[src/rtl/pcs_pkg.sv]
// Shared definitions for the 1000BASE-X style code-group synchronizer.
//
// Contents:
//   - K28.5 comma constants (both running disparities) and D16.2.
//   - FSM state encoding.
//   - Code-group classification helpers used by pcs_cg_classify and
//     pcs_code_sync.
//
// Validity decode: a code-group is "valid" when its 6b sub-block (abcdei)
// has 2..4 ones, its 4b sub-block (fghj) has 1..3 ones, and the whole
// 10b group has 4..6 ones. Every legal 8b/10b code-group satisfies these
// disparity bounds. Running disparity is not tracked here.
package pcs_pkg;

    // Bit 9 is 'a', bit 0 is 'j'.
    localparam logic [9:0] K28_5_RDN = 10'b0011111010;
    localparam logic [9:0] K28_5_RDP = 10'b1100000101;
    localparam logic [9:0] D16_2_RDP = 10'b1001000101;

    typedef enum logic [2:0] {
        ST_LOSS_OF_SYNC  = 3'd0,
        ST_COMMA_DETECT  = 3'd1,
        ST_ACQUIRE_SYNC  = 3'd2,
        ST_SYNC_ACQUIRED = 3'd3,
        ST_SYNC_RECOVER  = 3'd4
    } sync_state_e;

    function automatic logic [3:0] ones10(input logic [9:0] v);
        logic [3:0] n;
        n = 4'd0;
        for (int i = 0; i < 10; i++) begin
            n = n + {3'd0, v[i]};
        end
        return n;
    endfunction

    function automatic logic is_comma(input logic [9:0] cg);
        return (cg == K28_5_RDN) || (cg == K28_5_RDP);
    endfunction

    function automatic logic is_valid(input logic [9:0] cg);
        logic [3:0] n_hi;
        logic [3:0] n_lo;
        logic [3:0] n_all;
        n_hi  = ones10({4'd0, cg[9:4]});
        n_lo  = ones10({6'd0, cg[3:0]});
        n_all = ones10(cg);
        return (n_hi >= 4'd2) && (n_hi <= 4'd4) &&
               (n_lo >= 4'd1) && (n_lo <= 4'd3) &&
               (n_all >= 4'd4) && (n_all <= 4'd6);
    endfunction

    // Data = valid group that is not a K28.x control group. The 6b patterns
    // 001111/110000 occur only in K28.x.
    function automatic logic is_data(input logic [9:0] cg);
        return is_valid(cg) && (cg[9:4] != 6'b001111) && (cg[9:4] != 6'b110000);
    endfunction

    // A comma is only acceptable in the even position (rx_even==0 before
    // the group is consumed).
    function automatic logic cgbad(input logic valid, input logic comma,
                                   input logic rx_even);
        return !valid || (comma && rx_even);
    endfunction

    function automatic logic cggood(input logic valid, input logic comma,
                                    input logic rx_even);
        return !cgbad(valid, comma, rx_even);
    endfunction

endpackage

[src/rtl/pcs_cg_classify.sv]
// Combinational code-group classifier.
//
// Ports:
//   code_group  in  10  received code-group
//   comma       out 1   K28.5, either disparity
//   data        out 1   valid non-K28 group
//   valid       out 1   group passes the disparity-bound validity check
module pcs_cg_classify
    import pcs_pkg::*;
(
    input  logic [9:0] code_group,
    output logic       comma,
    output logic       data,
    output logic       valid
);

    assign comma = is_comma(code_group);
    assign data  = is_data(code_group);
    assign valid = is_valid(code_group);

endmodule

[src/rtl/pcs_code_sync.sv]
// Code-group synchronization state machine with loss-event counter.
//
// Ports:
//   clock             in  1            clock
//   reset             in  1            asynchronous reset, active low
//   rx_code_group     in  10           received code-group, one per clock
//   signal_detect     in  1            PMD signal present; 0 forces loss
//   SUDI              out 10           rx_code_group delayed one clock
//   code_sync_status  out 1            1 = synchronized
//   rx_even           out 1            even/odd position flag
//   bad_cnt           out BAD_W        accumulated bad count while synced
//   loss_events       out CNT_W        saturating count of sync losses
module pcs_code_sync
    import pcs_pkg::*;
#(
    parameter int ACQ_PAIRS  = 3,
    parameter int BAD_LIMIT  = 4,
    parameter int GOOD_LIMIT = 4,
    parameter int CNT_W      = 16,
    localparam int BAD_W     = $clog2(BAD_LIMIT + 1)
) (
    input  logic             clock,
    input  logic             reset,
    input  logic [9:0]       rx_code_group,
    input  logic             signal_detect,
    output logic [9:0]       SUDI,
    output logic             code_sync_status,
    output logic             rx_even,
    output logic [BAD_W-1:0] bad_cnt,
    output logic [CNT_W-1:0] loss_events
);

    localparam int ACQ_W  = (ACQ_PAIRS > 1) ? $clog2(ACQ_PAIRS) : 1;
    localparam int GOOD_W = (GOOD_LIMIT > 1) ? $clog2(GOOD_LIMIT) : 1;

    localparam logic [ACQ_W-1:0]  ACQ_LAST  = ACQ_W'(ACQ_PAIRS - 1);
    localparam logic [BAD_W-1:0]  BAD_LAST  = BAD_W'(BAD_LIMIT - 1);
    localparam logic [GOOD_W-1:0] GOOD_LAST = GOOD_W'(GOOD_LIMIT - 1);

    sync_state_e       state_q, state_d;
    logic [9:0]        sudi_q;
    logic              sync_q, sync_d;
    logic              rx_even_q, rx_even_d;
    logic [BAD_W-1:0]  bad_cnt_q, bad_cnt_d;
    logic [ACQ_W-1:0]  acq_cnt_q, acq_cnt_d;
    logic [GOOD_W-1:0] good_cgs_q, good_cgs_d;
    logic [CNT_W-1:0]  loss_q, loss_d;

    logic cg_comma;
    logic cg_data;
    logic cg_valid;
    logic cg_bad;
    logic in_sync_q;

    pcs_cg_classify u_classify (
        .code_group (rx_code_group),
        .comma      (cg_comma),
        .data       (cg_data),
        .valid      (cg_valid)
    );

    // Classification uses the position flag as it stands before this group.
    assign cg_bad    = cgbad(cg_valid, cg_comma, rx_even_q);
    assign in_sync_q = (state_q == ST_SYNC_ACQUIRED) || (state_q == ST_SYNC_RECOVER);

    always_comb begin
        state_d    = state_q;
        rx_even_d  = ~rx_even_q;
        acq_cnt_d  = acq_cnt_q;
        bad_cnt_d  = bad_cnt_q;
        good_cgs_d = good_cgs_q;

        if (!signal_detect) begin
            state_d    = ST_LOSS_OF_SYNC;
            acq_cnt_d  = '0;
            bad_cnt_d  = '0;
            good_cgs_d = '0;
        end else begin
            case (state_q)
                ST_LOSS_OF_SYNC: begin
                    if (cg_comma) begin
                        state_d   = ST_COMMA_DETECT;
                        rx_even_d = 1'b1;
                        acq_cnt_d = '0;
                    end
                end
                ST_COMMA_DETECT: begin
                    if (cg_data) begin
                        if (acq_cnt_q == ACQ_LAST) begin
                            state_d = ST_SYNC_ACQUIRED;
                        end else begin
                            state_d   = ST_ACQUIRE_SYNC;
                            acq_cnt_d = acq_cnt_q + ACQ_W'(1);
                        end
                    end else begin
                        state_d = ST_LOSS_OF_SYNC;
                    end
                end
                ST_ACQUIRE_SYNC: begin
                    if (!rx_even_q && cg_comma) begin
                        state_d   = ST_COMMA_DETECT;
                        rx_even_d = 1'b1;
                    end else if (cg_bad) begin
                        state_d = ST_LOSS_OF_SYNC;
                    end
                end
                ST_SYNC_ACQUIRED: begin
                    if (cg_bad) begin
                        if (BAD_LIMIT == 1) begin
                            state_d = ST_LOSS_OF_SYNC;
                        end else begin
                            state_d    = ST_SYNC_RECOVER;
                            bad_cnt_d  = BAD_W'(1);
                            good_cgs_d = '0;
                        end
                    end
                end
                ST_SYNC_RECOVER: begin
                    if (cg_bad) begin
                        good_cgs_d = '0;
                        if (bad_cnt_q == BAD_LAST) begin
                            // Counters are meaningless out of sync; clear them.
                            state_d   = ST_LOSS_OF_SYNC;
                            bad_cnt_d = '0;
                        end else begin
                            bad_cnt_d = bad_cnt_q + BAD_W'(1);
                        end
                    end else if (good_cgs_q == GOOD_LAST) begin
                        good_cgs_d = '0;
                        bad_cnt_d  = bad_cnt_q - BAD_W'(1);
                        if (bad_cnt_q == BAD_W'(1)) begin
                            state_d = ST_SYNC_ACQUIRED;
                        end
                    end else begin
                        good_cgs_d = good_cgs_q + GOOD_W'(1);
                    end
                end
                default: begin
                    state_d = ST_LOSS_OF_SYNC;
                end
            endcase
        end
    end

    // Status and loss counter follow the next state so they change on the
    // same edge as the state register.
    always_comb begin
        sync_d = (state_d == ST_SYNC_ACQUIRED) || (state_d == ST_SYNC_RECOVER);
        loss_d = loss_q;
        if (in_sync_q && (state_d == ST_LOSS_OF_SYNC) && (loss_q != {CNT_W{1'b1}})) begin
            loss_d = loss_q + CNT_W'(1);
        end
    end

    always_ff @(posedge clock or negedge reset) begin
        if (!reset) begin
            state_q    <= ST_LOSS_OF_SYNC;
            sudi_q     <= '0;
            sync_q     <= 1'b0;
            rx_even_q  <= 1'b0;
            bad_cnt_q  <= '0;
            acq_cnt_q  <= '0;
            good_cgs_q <= '0;
            loss_q     <= '0;
        end else begin
            state_q    <= state_d;
            sudi_q     <= rx_code_group;
            sync_q     <= sync_d;
            rx_even_q  <= rx_even_d;
            bad_cnt_q  <= bad_cnt_d;
            acq_cnt_q  <= acq_cnt_d;
            good_cgs_q <= good_cgs_d;
            loss_q     <= loss_d;
        end
    end

    assign SUDI             = sudi_q;
    assign code_sync_status = sync_q;
    assign rx_even          = rx_even_q;
    assign bad_cnt          = bad_cnt_q;
    assign loss_events      = loss_q;

endmodule

[config.mk]
export PLATFORM = ihp-sg13g2
export DESIGN_NAME = pcs_code_sync
export DESIGN_NICKNAME = d
export VERILOG_FILES = /design/src/rtl/pcs_pkg.sv /design/src/rtl/pcs_cg_classify.sv /design/src/rtl/pcs_code_sync.sv
export SDC_FILE = /design/constraint.sdc
export NUM_CORES = 1
export LEC_CHECK = 0
export BUFFER_PORTS_ARGS = -buffer_cell sg13g2_buf_2
export CAP_MARGIN = 20
export CELL_PAD_IN_SITES_DETAIL_PLACEMENT = 1
export CELL_PAD_IN_SITES_GLOBAL_PLACEMENT = 2
export CORE_ASPECT_RATIO = 2
export CORE_MARGIN = 24
export CORE_UTILIZATION = 40
export DETAILED_ROUTE_END_ITERATION = 8
export HOLD_SLACK_MARGIN = 0.15
export MAX_ROUTING_LAYER = Metal4
export PLACE_DENSITY = 0.85
export SETUP_SLACK_MARGIN = 0.1
export SYNTH_ARGS = -nofsm -noshare
export SYNTH_HDL_FRONTEND = slang
export SYNTH_SLANG_ARGS = --single-unit
export TNS_END_PERCENT = 20
[constraint.sdc]
create_clock -name clock -period 4.2 [get_ports clock]
set_clock_uncertainty 0.2 [all_clocks]
set_input_delay 0.84 -clock clock [delete_from_list [all_inputs] [get_ports clock]]
set_output_delay 0.84 -clock clock [all_outputs]
set_load 0.02 [all_outputs]
==> results of run 1 <==
final timing paths:
path	end	depth (start not counted)
worst max-delay path	loss_events[5]$_DFFE_PN0P_	12
worst min-delay path	acq_cnt_q[0]$_DFFE_PN0P_	2
worst max register to register	loss_events[5]$_DFFE_PN0P_	10
worst min register to register	acq_cnt_q[0]$_DFFE_PN0P_	2
max in group asynchronous	state_q[0]$_DFF_PN0_	3
min in group asynchronous	loss_events[15]$_DFFE_PN0P_	1
stage by stage:
stage / worst slack (ns) / hold slack [ns] / utilization, %
6_report: 1.14 / 0.156 / 51.3
3_3_place_gp: 1.06 / 0.0806 / 45.6
5_1_grt: 0.888 / 0.186 / 51.3
2_1_floorplan: 1.71 / 0.0981 / -
3_5_place_dp: 0.984 / 0.0844 / 45.6
4_1_cts: 1.13 / 0.154 / 51.3
cell usage after synthesis:
master            n  area share, %
sg13g2_xnor2_1   22            7.5
sg13g2_a221oi_1   6            2.1
sg13g2_o21ai_1   25            5.3
sg13g2_nor2_1    17            2.9
sg13g2_or4_1      3            1.0
sg13g2_nand3_1   14            3.0
sg13g2_nand4_1   11            2.8
sg13g2_nor3_2     1           0.38
sg13g2_nand3b_1   5            1.5
sg13g2_or3_1      3           0.90
sg13g2_nor3_1    10            2.1
sg13g2_inv_1      9            1.2
sg13g2_nor4_1     3           0.77
sg13g2_buf_8      3            1.7
sg13g2_and3_1     4            1.2
sg13g2_a22oi_1    7            1.8
sg13g2_dfrbpq_1  38             44
sg13g2_nor2b_1    4           0.86
sg13g2_buf_1      5           0.86
sg13g2_a21o_1     5            1.5
sg13g2_xor2_1     1           0.34
sg13g2_and2_1    12            2.6
sg13g2_mux2_1     2           0.86
sg13g2_nand2_1   23            3.9
sg13g2_a21oi_1   13            2.8
sg13g2_a21oi_2    3            1.0
sg13g2_buf_2      4           0.86
sg13g2_and4_1     6            2.1
sg13g2_nand2b_1   7            1.5
sg13g2_or2_1      4           0.86
sequential cells by signal, summed over array words and instances, names as in the netlist:
name and count:
bad_cnt 3, SUDI 10, loss_events 16, good_cgs_q 2, rx_even 1, acq_cnt_q 2, state_q 3, code_sync_status 1
layout make-up:
class	count	area (µm²)	area share, %
Multi-Input combinational cell	211	2190	42.1
Sequential cell	38	1860	35.8
Timing Repair Buffer	83	880	16.9
Clock buffer	9	212	4.08
Inverter	9	49.0	0.941
Clock inverter	2	10.9	0.209
critical path: stages:
cell             delay, ns
sg13g2_buf_2          0.05
sg13g2_buf_1          0.15
sg13g2_xor2_1         0.16
sg13g2_xnor2_1        0.22
sg13g2_or2_1          0.16
sg13g2_nor3_2         0.07
sg13g2_or4_1          0.21
sg13g2_a221oi_1       0.39
sg13g2_a21oi_2        0.24
sg13g2_buf_1          0.20
sg13g2_nand3_1        0.09
sg13g2_xnor2_1        0.10
report_power, final:
group / total, mW / switching, mW / internal, mW
clock: 0.256 / 0.0972 / 0.158
combinational: 0.0923 / 0.0598 / 0.0325
sequential: 0.493 / 0.00193 / 0.491
kinds of logic (layout without fill, tap and decap cells):
| family | Yosys count | count (layout) | share of synthesized area, % |
|---|---|---|---|
| flip-flops | 38 | 38 | 43.9 |
| buffers and inverters | 21 | 103 | 4.53 |
| multiplexers | 2 | 2 | 0.855 |
| AND/OR/NAND/NOR | 127 | 127 | 28.4 |
| XOR/XNOR | 23 | 23 | 7.87 |
| AO/OA/AOI/OAI | 59 | 59 | 14.5 |
layer usage:
layer / GRT usage, % / share of wire, %
Metal4: 0 / 1.8
Metal2: 19.6 / 66
Metal3: 7.31 / 33
Metal5: - / 0
==> metrics.txt, run 1 <==
# TYPE chip_impl_metric gauge
chip_impl_info{name="critPathLaunch",value="rx_code_group[3]"} 1
chip_impl_metric{name="cts_setup_buffers",unit=""} 0
chip_impl_metric{name="pin_count_of_the_biggest_net_entering_global_routing",unit=""} 9
chip_impl_metric{name="detail_route.iter0.violations",unit=""} 151
chip_impl_info{name="rsz0062_at_grt",value="false"} 1
chip_impl_info{name="status",value="finished clean"} 1
chip_impl_metric{name="cts_resized",unit=""} 0
chip_impl_metric{name="slew-limit-headroom",unit="%"} 81.6
chip_impl_info{name="mostFrequentLayoutCell",value="sg13g2_buf_2"} 1
chip_impl_metric{name="syn_inst",unit=""} 270
chip_impl_metric{name="global_route_wire_length_before_repair",unit="µm"} 16000
chip_impl_metric{name="holdBufCountCts",unit=""} 22
chip_impl_metric{name="firstDrtPassIters",unit=""} 4
chip_impl_metric{name="fin_setup_tns",unit="ns"} 0
chip_impl_metric{name="power.total",unit="mW"} 0.842
chip_impl_info{name="worstReg2RegStart",value="loss_events[0]$_DFFE_PN0P_"} 1
chip_impl_metric{name="synth.net_count",unit=""} 283
chip_impl_metric{name="dr_wl_metal3",unit="µm"} 3320
chip_impl_metric{name="grt_antenna_before_repair",unit=""} 0
chip_impl_metric{name="timing.final.crit_share",unit="%"} 72.8
chip_impl_metric{name="max_freq",unit="MHz"} 327
chip_impl_metric{name="cp_data_arrival_time",unit="ns"} 2.90
chip_impl_metric{name="power_per_cell_area",unit="nW/µm²"} 162
chip_impl_metric{name="stdcell_count",unit=""} 352
chip_impl_metric{name="clock_latency",unit="ns"} 0.17
chip_impl_metric{name="synth.yosys.seq_area_share",unit="%"} 43.9
chip_impl_info{name="layout_common_cells",value="43 x sg13g2_buf_2, 38 x sg13g2_dfrbpq_1, 25 x sg13g2_o21ai_1"} 1
chip_impl_metric{name="cts_made_buffers",unit=""} 9
chip_impl_metric{name="tritoncts_num_sinks",unit=""} 38
chip_impl_metric{name="route.final.wire_length",unit="µm"} 10200
chip_impl_metric{name="worstMarginPinSlew",unit="ns"} 0.461
chip_impl_metric{name="post_route_antenna_net_violation_count",unit=""} 0
chip_impl_metric{name="fp.coreArea",unit="µm²"} 10100
chip_impl_metric{name="cp_max_fo",unit=""} 8
chip_impl_metric{name="slew_viol_final",unit=""} 0
chip_impl_metric{name="cts_buffer_depth",unit=""} 2
chip_impl_metric{name="place.detailed.hpwl",unit="µm"} 7540
chip_impl_metric{name="num_antenna_cells",unit=""} 0
chip_impl_metric{name="placement.io_buffers",unit=""} 43
chip_impl_metric{name="drc_violation_count_after_routing",unit=""} 0
chip_impl_info{name="crit_path_end_kind",value="flop"} 1
chip_impl_metric{name="cts.reportedPaths.clkPinSlew",unit="ns"} 0.03
chip_impl_info{name="start_kind",value="input port"} 1
chip_impl_metric{name="route.vias.total",unit=""} 2211
chip_impl_metric{name="count_of_synthesis_stage_warnings_from_yosys",unit=""} 1
chip_impl_metric{name="wl_per_cell",unit="µm"} 29.0
chip_impl_metric{name="register_to_register_setup_slack",unit="ns"} 1.98
chip_impl_metric{name="post_synth_num_cell_types",unit=""} 30
chip_impl_info{name="hold_path_class",value="reg -> reg"} 1
chip_impl_metric{name="vdd.ir_drop.worst",unit="mV"} 0.981
chip_impl_metric{name="vias_in_the_first_global_route",unit=""} 2298
chip_impl_metric{name="die_height",unit="µm"} 194
chip_impl_metric{name="ioPinCount",unit=""} 44
chip_impl_metric{name="mappedNetlistArea",unit="µm²"} 4240
chip_impl_info{name="cts-root-buf",value="sg13g2_buf_8"} 1
chip_impl_metric{name="pins_over_their_fanout_limit",unit=""} 0
chip_impl_metric{name="cts_htree_levels",unit=""} 3
chip_impl_metric{name="gp_routability_congestion",unit=""} 0.574
chip_impl_metric{name="vias_per_instance",unit=""} 6.28
chip_impl_metric{name="row_count",unit=""} 37
chip_impl_metric{name="placedInstanceArea",unit="µm²"} 4620
chip_impl_metric{name="final_hold_viol_count",unit=""} 0
chip_impl_metric{name="number_of_cells_after_detailed_placement",unit=""} 319
chip_impl_metric{name="overflow",unit=""} 0
chip_impl_info{name="timing.setup.critical_path_class",value="in -> reg"} 1
chip_impl_metric{name="yosys_register_bits",unit=""} 38
chip_impl_metric{name="final.min_clock_period",unit="ns"} 3.06
chip_impl_metric{name="effective_utilization_at_floorplan",unit="%"} 41.9
chip_impl_metric{name="drv_cap",unit=""} 0
chip_impl_metric{name="area_growth_from_synthesis_to_layout",unit="%"} 22.6
chip_impl_info{name="min-delay-start",value="acq_cnt_q[0]$_DFFE_PN0P_"} 1
chip_impl_metric{name="synthesis.area_per_instance",unit="µm²"} 15.7
chip_impl_metric{name="groute.usage.overall",unit="%"} 8.82
chip_impl_metric{name="critPathRequiredTime",unit="ns"} 4.04
chip_impl_metric{name="number_of_setup_violations_in_the_final_report",unit=""} 0
chip_impl_metric{name="wl_metal2",unit="µm"} 6690
chip_impl_metric{name="die_w",unit="µm"} 121
chip_impl_info{name="tritoncts_clock_tree",value="done"} 1
chip_impl_metric{name="die_area",unit="µm²"} 23400
chip_impl_metric{name="nFillCells",unit=""} 725
chip_impl_metric{name="tap-cell-count",unit=""} 0
chip_impl_metric{name="post_route_cells_drive_above_1_share",unit="%"} 15.9
chip_impl_metric{name="leakage",unit="nW"} 302
chip_impl_metric{name="finalInstanceArea",unit="µm²"} 5200
chip_impl_metric{name="final_nets",unit=""} 365
chip_impl_metric{name="metal4RoutedLength",unit="µm"} 185
Power figures use the tool's default switching activity.
==> inputs of run 2 (changes only) <==
ABC_AREA = 1   (was not set)
CORE_UTILIZATION = 35   (was 40)
PLACE_DENSITY = 0.78   (was 0.85)
clock period = 3.1 ns   (was 4.2 ns; I/O delays follow)
==> run 2 against run 1 <==
Against the previous run:
- non-clock buffer count shrank 6
- critical path depth rose by 13
- area after synthesis is 3.0% higher
- die area up 12%
- routed wire length is 2.3% higher
==> metrics.txt, run 2 <==
# TYPE chip_impl_metric gauge
chip_impl_metric{name="overflow",unit=""} 0
chip_impl_info{name="rsz0062_at_grt",value="false"} 1
chip_impl_metric{name="cts.reportedPaths.clkPinSlew",unit="ns"} 0.03
chip_impl_metric{name="max_freq",unit="MHz"} 366
chip_impl_metric{name="final.hold.worst_slack",unit="ns"} 0.152
chip_impl_metric{name="drv_cap",unit=""} 0
chip_impl_metric{name="cts_made_buffers",unit=""} 9
chip_impl_metric{name="pins_over_their_fanout_limit",unit=""} 0
chip_impl_metric{name="power.total",unit="mW"} 1.14
chip_impl_metric{name="timing.final.crit_share",unit="%"} 88.1
chip_impl_metric{name="count_of_synthesis_stage_warnings_from_yosys",unit=""} 1
chip_impl_info{name="most_frequent_cells_after_synthesis",value="79 x sg13g2_nand2_1, 38 x sg13g2_dfrbpq_1, 37 x sg13g2_nand3_1"} 1
chip_impl_metric{name="stdcell_count",unit=""} 406
chip_impl_metric{name="multi_input_area",unit="µm²"} 2250
chip_impl_metric{name="die_w",unit="µm"} 127
chip_impl_metric{name="wl_per_cell",unit="µm"} 25.7
chip_impl_metric{name="worst_hold_path.num_cells",unit=""} 2
chip_impl_metric{name="route.vias.total",unit=""} 2265
chip_impl_metric{name="synthesis.area_per_instance",unit="µm²"} 13.6
chip_impl_metric{name="slew_viol_final",unit=""} 0
chip_impl_info{name="r2r_end",value="loss_events[14]$_DFFE_PN0P_"} 1
chip_impl_info{name="tritoncts_clock_tree",value="done"} 1
chip_impl_metric{name="detail_route.iter0.violations",unit=""} 131
chip_impl_metric{name="row_count",unit=""} 41
chip_impl_metric{name="post_route_antenna_net_violation_count",unit=""} 0
chip_impl_metric{name="post_route_cells_drive_above_1_share",unit="%"} 22.7
chip_impl_metric{name="placement.io_buffers",unit=""} 43
chip_impl_metric{name="grt_antenna_before_repair",unit=""} 0
chip_impl_metric{name="cts_buffer_depth",unit=""} 2
chip_impl_metric{name="route.final.wire_length",unit="µm"} 10400
chip_impl_metric{name="groute.usage.overall",unit="%"} 7.98
chip_impl_info{name="status",value="finished clean"} 1
chip_impl_metric{name="ioPinCount",unit=""} 44
chip_impl_info{name="synth.most_common_cell",value="sg13g2_nand2_1"} 1
chip_impl_info{name="start_kind",value="input port"} 1
chip_impl_info{name="synth_top_area_cell",value="sg13g2_dfrbpq_1"} 1
chip_impl_metric{name="drc_violation_count_after_routing",unit=""} 0
chip_impl_metric{name="nFillCells",unit=""} 918
chip_impl_metric{name="tritoncts_num_sinks",unit=""} 38
chip_impl_metric{name="yosys.area.top_type_share",unit="%"} 42.6
chip_impl_info{name="mostFrequentLayoutCell",value="sg13g2_nand2_1"} 1
chip_impl_metric{name="synth.net_count",unit=""} 335
chip_impl_metric{name="register_to_register_setup_slack",unit="ns"} 0.46
chip_impl_info{name="hold_path_end",value="bad_cnt[1]$_DFFE_PN0P_"} 1
chip_impl_metric{name="fp.coreArea",unit="µm²"} 12200
chip_impl_metric{name="global_route_wire_length_before_repair",unit="µm"} 16100
chip_impl_metric{name="vdd.ir_drop.worst",unit="mV"} 2.48
chip_impl_metric{name="final.min_clock_period",unit="ns"} 2.73
chip_impl_metric{name="largest_register_ff_count",unit=""} 16
chip_impl_metric{name="num_antenna_cells",unit=""} 0
chip_impl_metric{name="mappedNetlistArea",unit="µm²"} 4370
chip_impl_metric{name="place.detailed.hpwl",unit="µm"} 8230
chip_impl_metric{name="yosys_register_bits",unit=""} 38
chip_impl_metric{name="number_of_setup_violations_in_the_final_report",unit=""} 0
chip_impl_metric{name="syn_inst",unit=""} 322
chip_impl_metric{name="pin_count_of_the_biggest_net_entering_global_routing",unit=""} 9
chip_impl_metric{name="final_hold_viol_count",unit=""} 0
chip_impl_metric{name="post_synth_num_cell_types",unit=""} 26
chip_impl_metric{name="die_area",unit="µm²"} 26200
chip_impl_metric{name="tap-cell-count",unit=""} 0
chip_impl_metric{name="power_per_cell_area",unit="nW/µm²"} 213
chip_impl_info{name="synth_flop_cell",value="sg13g2_dfrbpq_1"} 1
chip_impl_info{name="critPathLaunch",value="rx_code_group[1]"} 1
chip_impl_info{name="layout_common_cells",value="79 x sg13g2_nand2_1, 45 x sg13g2_buf_2, 38 x sg13g2_dfrbpq_1, 38 x sg13g2_inv_1, 37 x sg13g2_nand3_1"} 1
chip_impl_info{name="crit_path_end_kind",value="flop"} 1
chip_impl_metric{name="reg2reg_depth",unit=""} 20
chip_impl_metric{name="slew-limit-headroom",unit="%"} 90.6
chip_impl_metric{name="gp_routability_congestion",unit=""} 0.613
chip_impl_info{name="min-delay-start",value="bad_cnt[1]$_DFFE_PN0P_"} 1
chip_impl_metric{name="effective_utilization_at_floorplan",unit="%"} 35.8
chip_impl_metric{name="vias_per_instance",unit=""} 5.58
chip_impl_metric{name="synth.yosys.seq_area_share",unit="%"} 42.6
chip_impl_metric{name="final_nets",unit=""} 419
chip_impl_metric{name="cp_max_fo",unit=""} 8
chip_impl_metric{name="die_height",unit="µm"} 206
chip_impl_metric{name="firstDrtPassIters",unit=""} 4
chip_impl_metric{name="leakage",unit="nW"} 413
chip_impl_metric{name="area_growth_from_synthesis_to_layout",unit="%"} 22.4
chip_impl_info{name="synth_area_leaders",value="sg13g2_dfrbpq_1 43%, sg13g2_nand2_1 13%, sg13g2_nand3_1 7.7%"} 1
chip_impl_info{name="worstReg2RegStart",value="loss_events[0]$_DFFE_PN0P_"} 1
chip_impl_info{name="hold_path_class",value="reg -> reg"} 1
chip_impl_metric{name="regArea",unit="µm²"} 1860
chip_impl_metric{name="vias_in_the_first_global_route",unit=""} 2381
chip_impl_info{name="cts-root-buf",value="sg13g2_buf_8"} 1
chip_impl_metric{name="cp_data_arrival_time",unit="ns"} 2.58
chip_impl_metric{name="number_of_cells_after_detailed_placement",unit=""} 374
chip_impl_info{name="timing.setup.critical_path_class",value="in -> reg"} 1
chip_impl_metric{name="fin_setup_tns",unit="ns"} 0
chip_impl_metric{name="cts_htree_levels",unit=""} 3
chip_impl_metric{name="worstMarginPinSlew",unit="ns"} 0.236
chip_impl_metric{name="clock_latency",unit="ns"} 0.18
chip_impl_metric{name="critPathRequiredTime",unit="ns"} 2.95
[run 2: worst max-delay path by stage]
stage / slack [ns] / end / cells past startpoint
3_3_place_gp: 0.14 / loss_events[6]$_DFFE_PN0P_ / 23
3_5_place_dp: 0.08 / loss_events[4]$_DFFE_PN0P_ / 23
5_1_grt: 0.12 / loss_events[7]$_DFFE_PN0P_ / 20
2_1_floorplan: 0.53 / loss_events[0]$_DFFE_PN0P_ / 21
6_report: 0.37 / loss_events[14]$_DFFE_PN0P_ / 25
4_1_cts: 0.23 / loss_events[4]$_DFFE_PN0P_ / 19
[run 2: cell type report]
| type | instances | share of cell area (%) |
|---|---|---|
| clock buffer | 9 | 3.96 |
| clock inverter | 2 | 0.203 |
| inverter | 37 | 3.80 |
| multi-input combinational | 243 | 42.0 |
| sequential | 38 | 34.8 |
| timing repair buffer | 77 | 15.3 |
[run 2: timing repair]
item / in CTS / in global routing
hold buffers: 18 / 0
setup buffers: 0 / 3
resized for setup: 0 / 5
setup endpoints to repair: 0 / 15
hold endpoints to repair: 17 / 0
[run 2: per-stage QoR]
stage | utilization, % | worst slack, ns | instance area (µm²)
finish | 43.9 | 0.369 | 5350
floorplan | - | 0.528 | 4370
global route | 43.9 | 0.119 | 5350
global placement | 39.3 | 0.138 | 4790
CTS | 43.5 | 0.231 | 5310
detailed placement | 39.3 | 0.0800 | 4790
[run 2: report_power, final]
| group | switching [mW] | internal [mW] |
|---|---|---|
| Clock | 0.135 | 0.215 |
| Combinational | 0.0791 | 0.0415 |
| Sequential | 0.00295 | 0.669 |
| Total | 0.217 | 0.925 |
[run 2: routing by layer]
metal   routed length [µm]  share of wire [%]  global-route usage [%]
Metal4                 304                2.9                       0
Metal5                   0                  0                       -
Metal3                3380                 32                    6.79
Metal2                6740                 65                    17.5
[run 2: logic make-up (layout without fill, tap and decap cells)]
group / after synthesis / count (layout) / share of synthesized area [%]
AND/OR/NAND/NOR: 194 / 194 / 37.8
flip-flops: 38 / 38 / 42.6
AO/OA/AOI/OAI: 28 / 28 / 6.39
XOR/XNOR: 21 / 21 / 6.97
buffers and inverters: 41 / 125 / 6.27
[run 2: critical path, cell delays in order]
cell,delay [ns]
sg13g2_buf_2,0.08
sg13g2_inv_1,0.03
sg13g2_nand2_1,0.06
sg13g2_nand2_2,0.07
sg13g2_nand2_2,0.04
sg13g2_nand3_1,0.14
sg13g2_nand2_2,0.09
sg13g2_nand2_1,0.07
sg13g2_nand2_1,0.04
sg13g2_nand2_1,0.06
sg13g2_nand2_1,0.07
sg13g2_nand3_1,0.09
sg13g2_nand2_1,0.07
sg13g2_nand2_1,0.05
sg13g2_nand2_1,0.04
sg13g2_nand4_1,0.22
sg13g2_inv_2,0.11
sg13g2_nand2_2,0.07
sg13g2_nand3_1,0.05
sg13g2_nand2_2,0.11
sg13g2_nand3_1,0.07
sg13g2_buf_4,0.10
sg13g2_buf_4,0.13
sg13g2_nand2_2,0.05
sg13g2_nand2_1,0.04
==> inputs of run 3 (changes only) <==
CORE_UTILIZATION = 36   (was 35)
CTS_BUF_LIST = sg13g2_buf_4   (was not set)
PLACE_DENSITY = 0.8   (was 0.78)
==> run 3 against run 2 <==
Against the previous run:
- worst hold slack worse by 0.010 ns
- count of clock-buffer cells in the layout unchanged
- first-iteration DRC count down 22%
- largest power group unchanged
==> metrics.txt, run 3 (synthesis results as in run 2) <==
# TYPE chip_impl_metric gauge
chip_impl_metric{name="route.vias.total",unit=""} 2320
chip_impl_metric{name="row_count",unit=""} 40
chip_impl_metric{name="final.min_clock_period",unit="ns"} 2.71
chip_impl_metric{name="cts.reportedPaths.clkPinSlew",unit="ns"} 0.04
chip_impl_metric{name="pin_count_of_the_biggest_net_entering_global_routing",unit=""} 9
chip_impl_metric{name="drv_cap",unit=""} 0
chip_impl_metric{name="max_freq",unit="MHz"} 370
chip_impl_metric{name="share_of_total_power_consumed_by_net_switching",unit="%"} 19.1
chip_impl_metric{name="p_seq_share",unit="%"} 66.4
chip_impl_metric{name="holdBufCountCts",unit=""} 16
chip_impl_metric{name="wl_per_cell",unit="µm"} 25.5
chip_impl_metric{name="num_antenna_cells",unit=""} 0
chip_impl_info{name="timing.critical_path.max_delay_family",value="simple AND/OR/NAND/NOR gates"} 1
chip_impl_metric{name="clock_latency",unit="ns"} 0.23
chip_impl_info{name="start_kind",value="input port"} 1
chip_impl_metric{name="final.hold.worst_slack",unit="ns"} 0.142
chip_impl_metric{name="effective_utilization_at_floorplan",unit="%"} 37.2
chip_impl_metric{name="tap-cell-count",unit=""} 0
chip_impl_metric{name="vias_per_instance",unit=""} 5.77
chip_impl_metric{name="ioPinCount",unit=""} 44
chip_impl_info{name="worst_path_most_repeated_cell",value="sg13g2_nand2_1"} 1
chip_impl_metric{name="intPower",unit="mW"} 0.816
chip_impl_metric{name="fp.coreArea",unit="µm²"} 11800
chip_impl_metric{name="power_per_cell_area",unit="nW/µm²"} 194
chip_impl_metric{name="leakage",unit="nW"} 392
chip_impl_metric{name="firstDrtPassIters",unit=""} 4
chip_impl_metric{name="number_of_setup_violations_in_the_final_report",unit=""} 0
chip_impl_info{name="crit_slowest_cell",value="sg13g2_nand4_1"} 1
chip_impl_metric{name="p_switching",unit="mW"} 0.192
chip_impl_metric{name="slew_viol_final",unit=""} 0
chip_impl_metric{name="post_route_antenna_net_violation_count",unit=""} 0
chip_impl_metric{name="final_nets",unit=""} 415
chip_impl_metric{name="gp_routability_congestion",unit=""} 0.608
chip_impl_metric{name="route.final.wire_length",unit="µm"} 10200
chip_impl_metric{name="worst-path-buf-inv",unit=""} 4
chip_impl_metric{name="finish.utilization",unit="%"} 44.2
chip_impl_info{name="timing.critical_path.cells",value="buf_2, inv_1, nand2_1, nand2_2, nand2_2, nand3_1, nand2_2, nand2_1, nand3_1, nand2_1, o21ai_1, nand2_1, nand2_1, nand4_1, buf_1, nand2_1, nand2_1, nand2_1, nand2_2, nand3_1, buf_1, nand2_2, nand2_1"} 1
chip_impl_metric{name="largest_register_ff_count",unit=""} 16
chip_impl_metric{name="post_route_cells_drive_above_1_share",unit="%"} 21.1
chip_impl_metric{name="die_height",unit="µm"} 204
chip_impl_metric{name="setup_ws",unit="ns"} 0.394
chip_impl_metric{name="slew-limit-headroom",unit="%"} 90.2
chip_impl_metric{name="fin_setup_tns",unit="ns"} 0
chip_impl_metric{name="cp_max_fo",unit=""} 5
chip_impl_metric{name="drc_violation_count_after_routing",unit=""} 0
chip_impl_metric{name="pins_over_their_fanout_limit",unit=""} 0
chip_impl_metric{name="overflow",unit=""} 0
chip_impl_metric{name="pre_cts_ws",unit="ns"} 0.176
chip_impl_info{name="crit_path_end_kind",value="flop"} 1
chip_impl_metric{name="placement.io_buffers",unit=""} 43
chip_impl_metric{name="worst_path_largest_cell_delay",unit="ns"} 0.19
chip_impl_metric{name="cts_made_buffers",unit=""} 9
chip_impl_metric{name="worstMarginPinSlew",unit="ns"} 0.247
chip_impl_metric{name="cts_htree_levels",unit=""} 3
chip_impl_metric{name="cts_setup_buffers",unit=""} 0
chip_impl_metric{name="cts_buffer_depth",unit=""} 2
chip_impl_metric{name="grt_antenna_before_repair",unit=""} 0
chip_impl_metric{name="tritoncts_num_sinks",unit=""} 38
chip_impl_info{name="timing.setup.critical_path_class",value="in -> reg"} 1
chip_impl_metric{name="timing.final.crit_share",unit="%"} 87.3
chip_impl_metric{name="clock_power_share",unit="%"} 21.7
chip_impl_metric{name="die_area",unit="µm²"} 25700
chip_impl_metric{name="area_growth_from_synthesis_to_layout",unit="%"} 18.8
chip_impl_metric{name="vias_in_the_first_global_route",unit=""} 2427
chip_impl_info{name="hold_path_class",value="reg -> reg"} 1
chip_impl_metric{name="global_route_wire_length_before_repair",unit="µm"} 16400
chip_impl_metric{name="die_w",unit="µm"} 126
chip_impl_metric{name="cts_resized",unit=""} 0
chip_impl_metric{name="critPathRequiredTime",unit="ns"} 3.01
chip_impl_info{name="tritoncts_clock_tree",value="done"} 1
chip_impl_metric{name="place.detailed.hpwl",unit="µm"} 8360
chip_impl_info{name="status",value="finished clean"} 1
chip_impl_info{name="layout_common_cells",value="79 x sg13g2_nand2_1, 43 x sg13g2_buf_2, 38 x sg13g2_dfrbpq_1, 38 x sg13g2_inv_1, 37 x sg13g2_nand3_1"} 1
chip_impl_info{name="cts-root-buf",value="sg13g2_buf_4"} 1
chip_impl_metric{name="final_hold_viol_count",unit=""} 0
chip_impl_metric{name="power.combinational.fraction",unit="%"} 11.9
chip_impl_metric{name="register_to_register_setup_slack",unit="ns"} 0.43
chip_impl_metric{name="detail_route.iter0.violations",unit=""} 102
chip_impl_info{name="mostFrequentLayoutCell",value="sg13g2_nand2_1"} 1
chip_impl_metric{name="groute.usage.overall",unit="%"} 8.01
chip_impl_info{name="rsz0062_at_grt",value="false"} 1
chip_impl_metric{name="vdd.ir_drop.worst",unit="mV"} 1.40
chip_impl_metric{name="cp_data_arrival_time",unit="ns"} 2.61
[run 3: cell count changes in the layout (fill, tap and decap cells not counted)]
cell	change
sg13g2_buf_4	+7
sg13g2_nor2b_2	-3
sg13g2_buf_8	-9
sg13g2_buf_1	+2
sg13g2_nor2b_1	+3
sg13g2_buf_2	-2
sg13g2_dlygate4sd3_1	-2
[run 3: power by group through the flow]
| stage | logic, mW | clock network, mW | registers, mW |
|---|---|---|---|
| floorplan | 0.0668 | 0 | 0.682 |
| detailed placement | 0.116 | 0 | 0.678 |
| global placement | 0.114 | 0 | 0.678 |
| CTS | 0.122 | 0.229 | 0.670 |
| global route | 0.138 | 0.247 | 0.670 |
| finish | 0.120 | 0.219 | 0.670 |
[run 3: through the flow]
step           power (mW)  instances  cell area, µm²
3_5_place_dp        0.794        375            4790
4_1_cts              1.02        402            5200
3_3_place_gp        0.792        375            4790
2_1_floorplan       0.749        322            4370
6_report             1.01        402            5200
5_1_grt              1.06        402            5200
[run 3: cell type report]
type | count | area, µm²
multi-input combinational | 243 | 2240
clock buffer | 9 | 131
inverter | 37 | 203
timing repair buffer | 73 | 753
fill | 890 | 6560
sequential | 38 | 1860
clock inverter | 2 | 10.9
[run 3: metal layers]
metal	routed length, µm	global-route usage [%]	vias to the layer above
Metal3	3310	6.79	41
Metal2	6530	17.3	1055
Metal4	388	0.251	0
Metal5	0	-	-
Metal1	-	-	1224
[run 3: tightest hold or removal path, cell delays in order, from the launching register on]
cell and delay (ns):
sg13g2_dfrbpq_1 0.21, sg13g2_nand2_1 0.05, sg13g2_o21ai_1 0.05
[run 3: path summary, 6_finish.rpt]
kind	cells past startpoint	startpoint	end
setup / recovery	23	rx_code_group[0]	loss_events[11]$_DFFE_PN0P_
hold / removal	2	acq_cnt_q[0]$_DFFE_PN0P_	acq_cnt_q[0]$_DFFE_PN0P_
setup reg to reg	20	loss_events[0]$_DFFE_PN0P_	loss_events[15]$_DFFE_PN0P_
min in group asynchronous	1	reset	rx_even$_DFF_PN0_
hold reg to reg	2	acq_cnt_q[0]$_DFFE_PN0P_	acq_cnt_q[0]$_DFFE_PN0P_
max in group asynchronous	3	reset	loss_events[5]$_DFFE_PN0P_
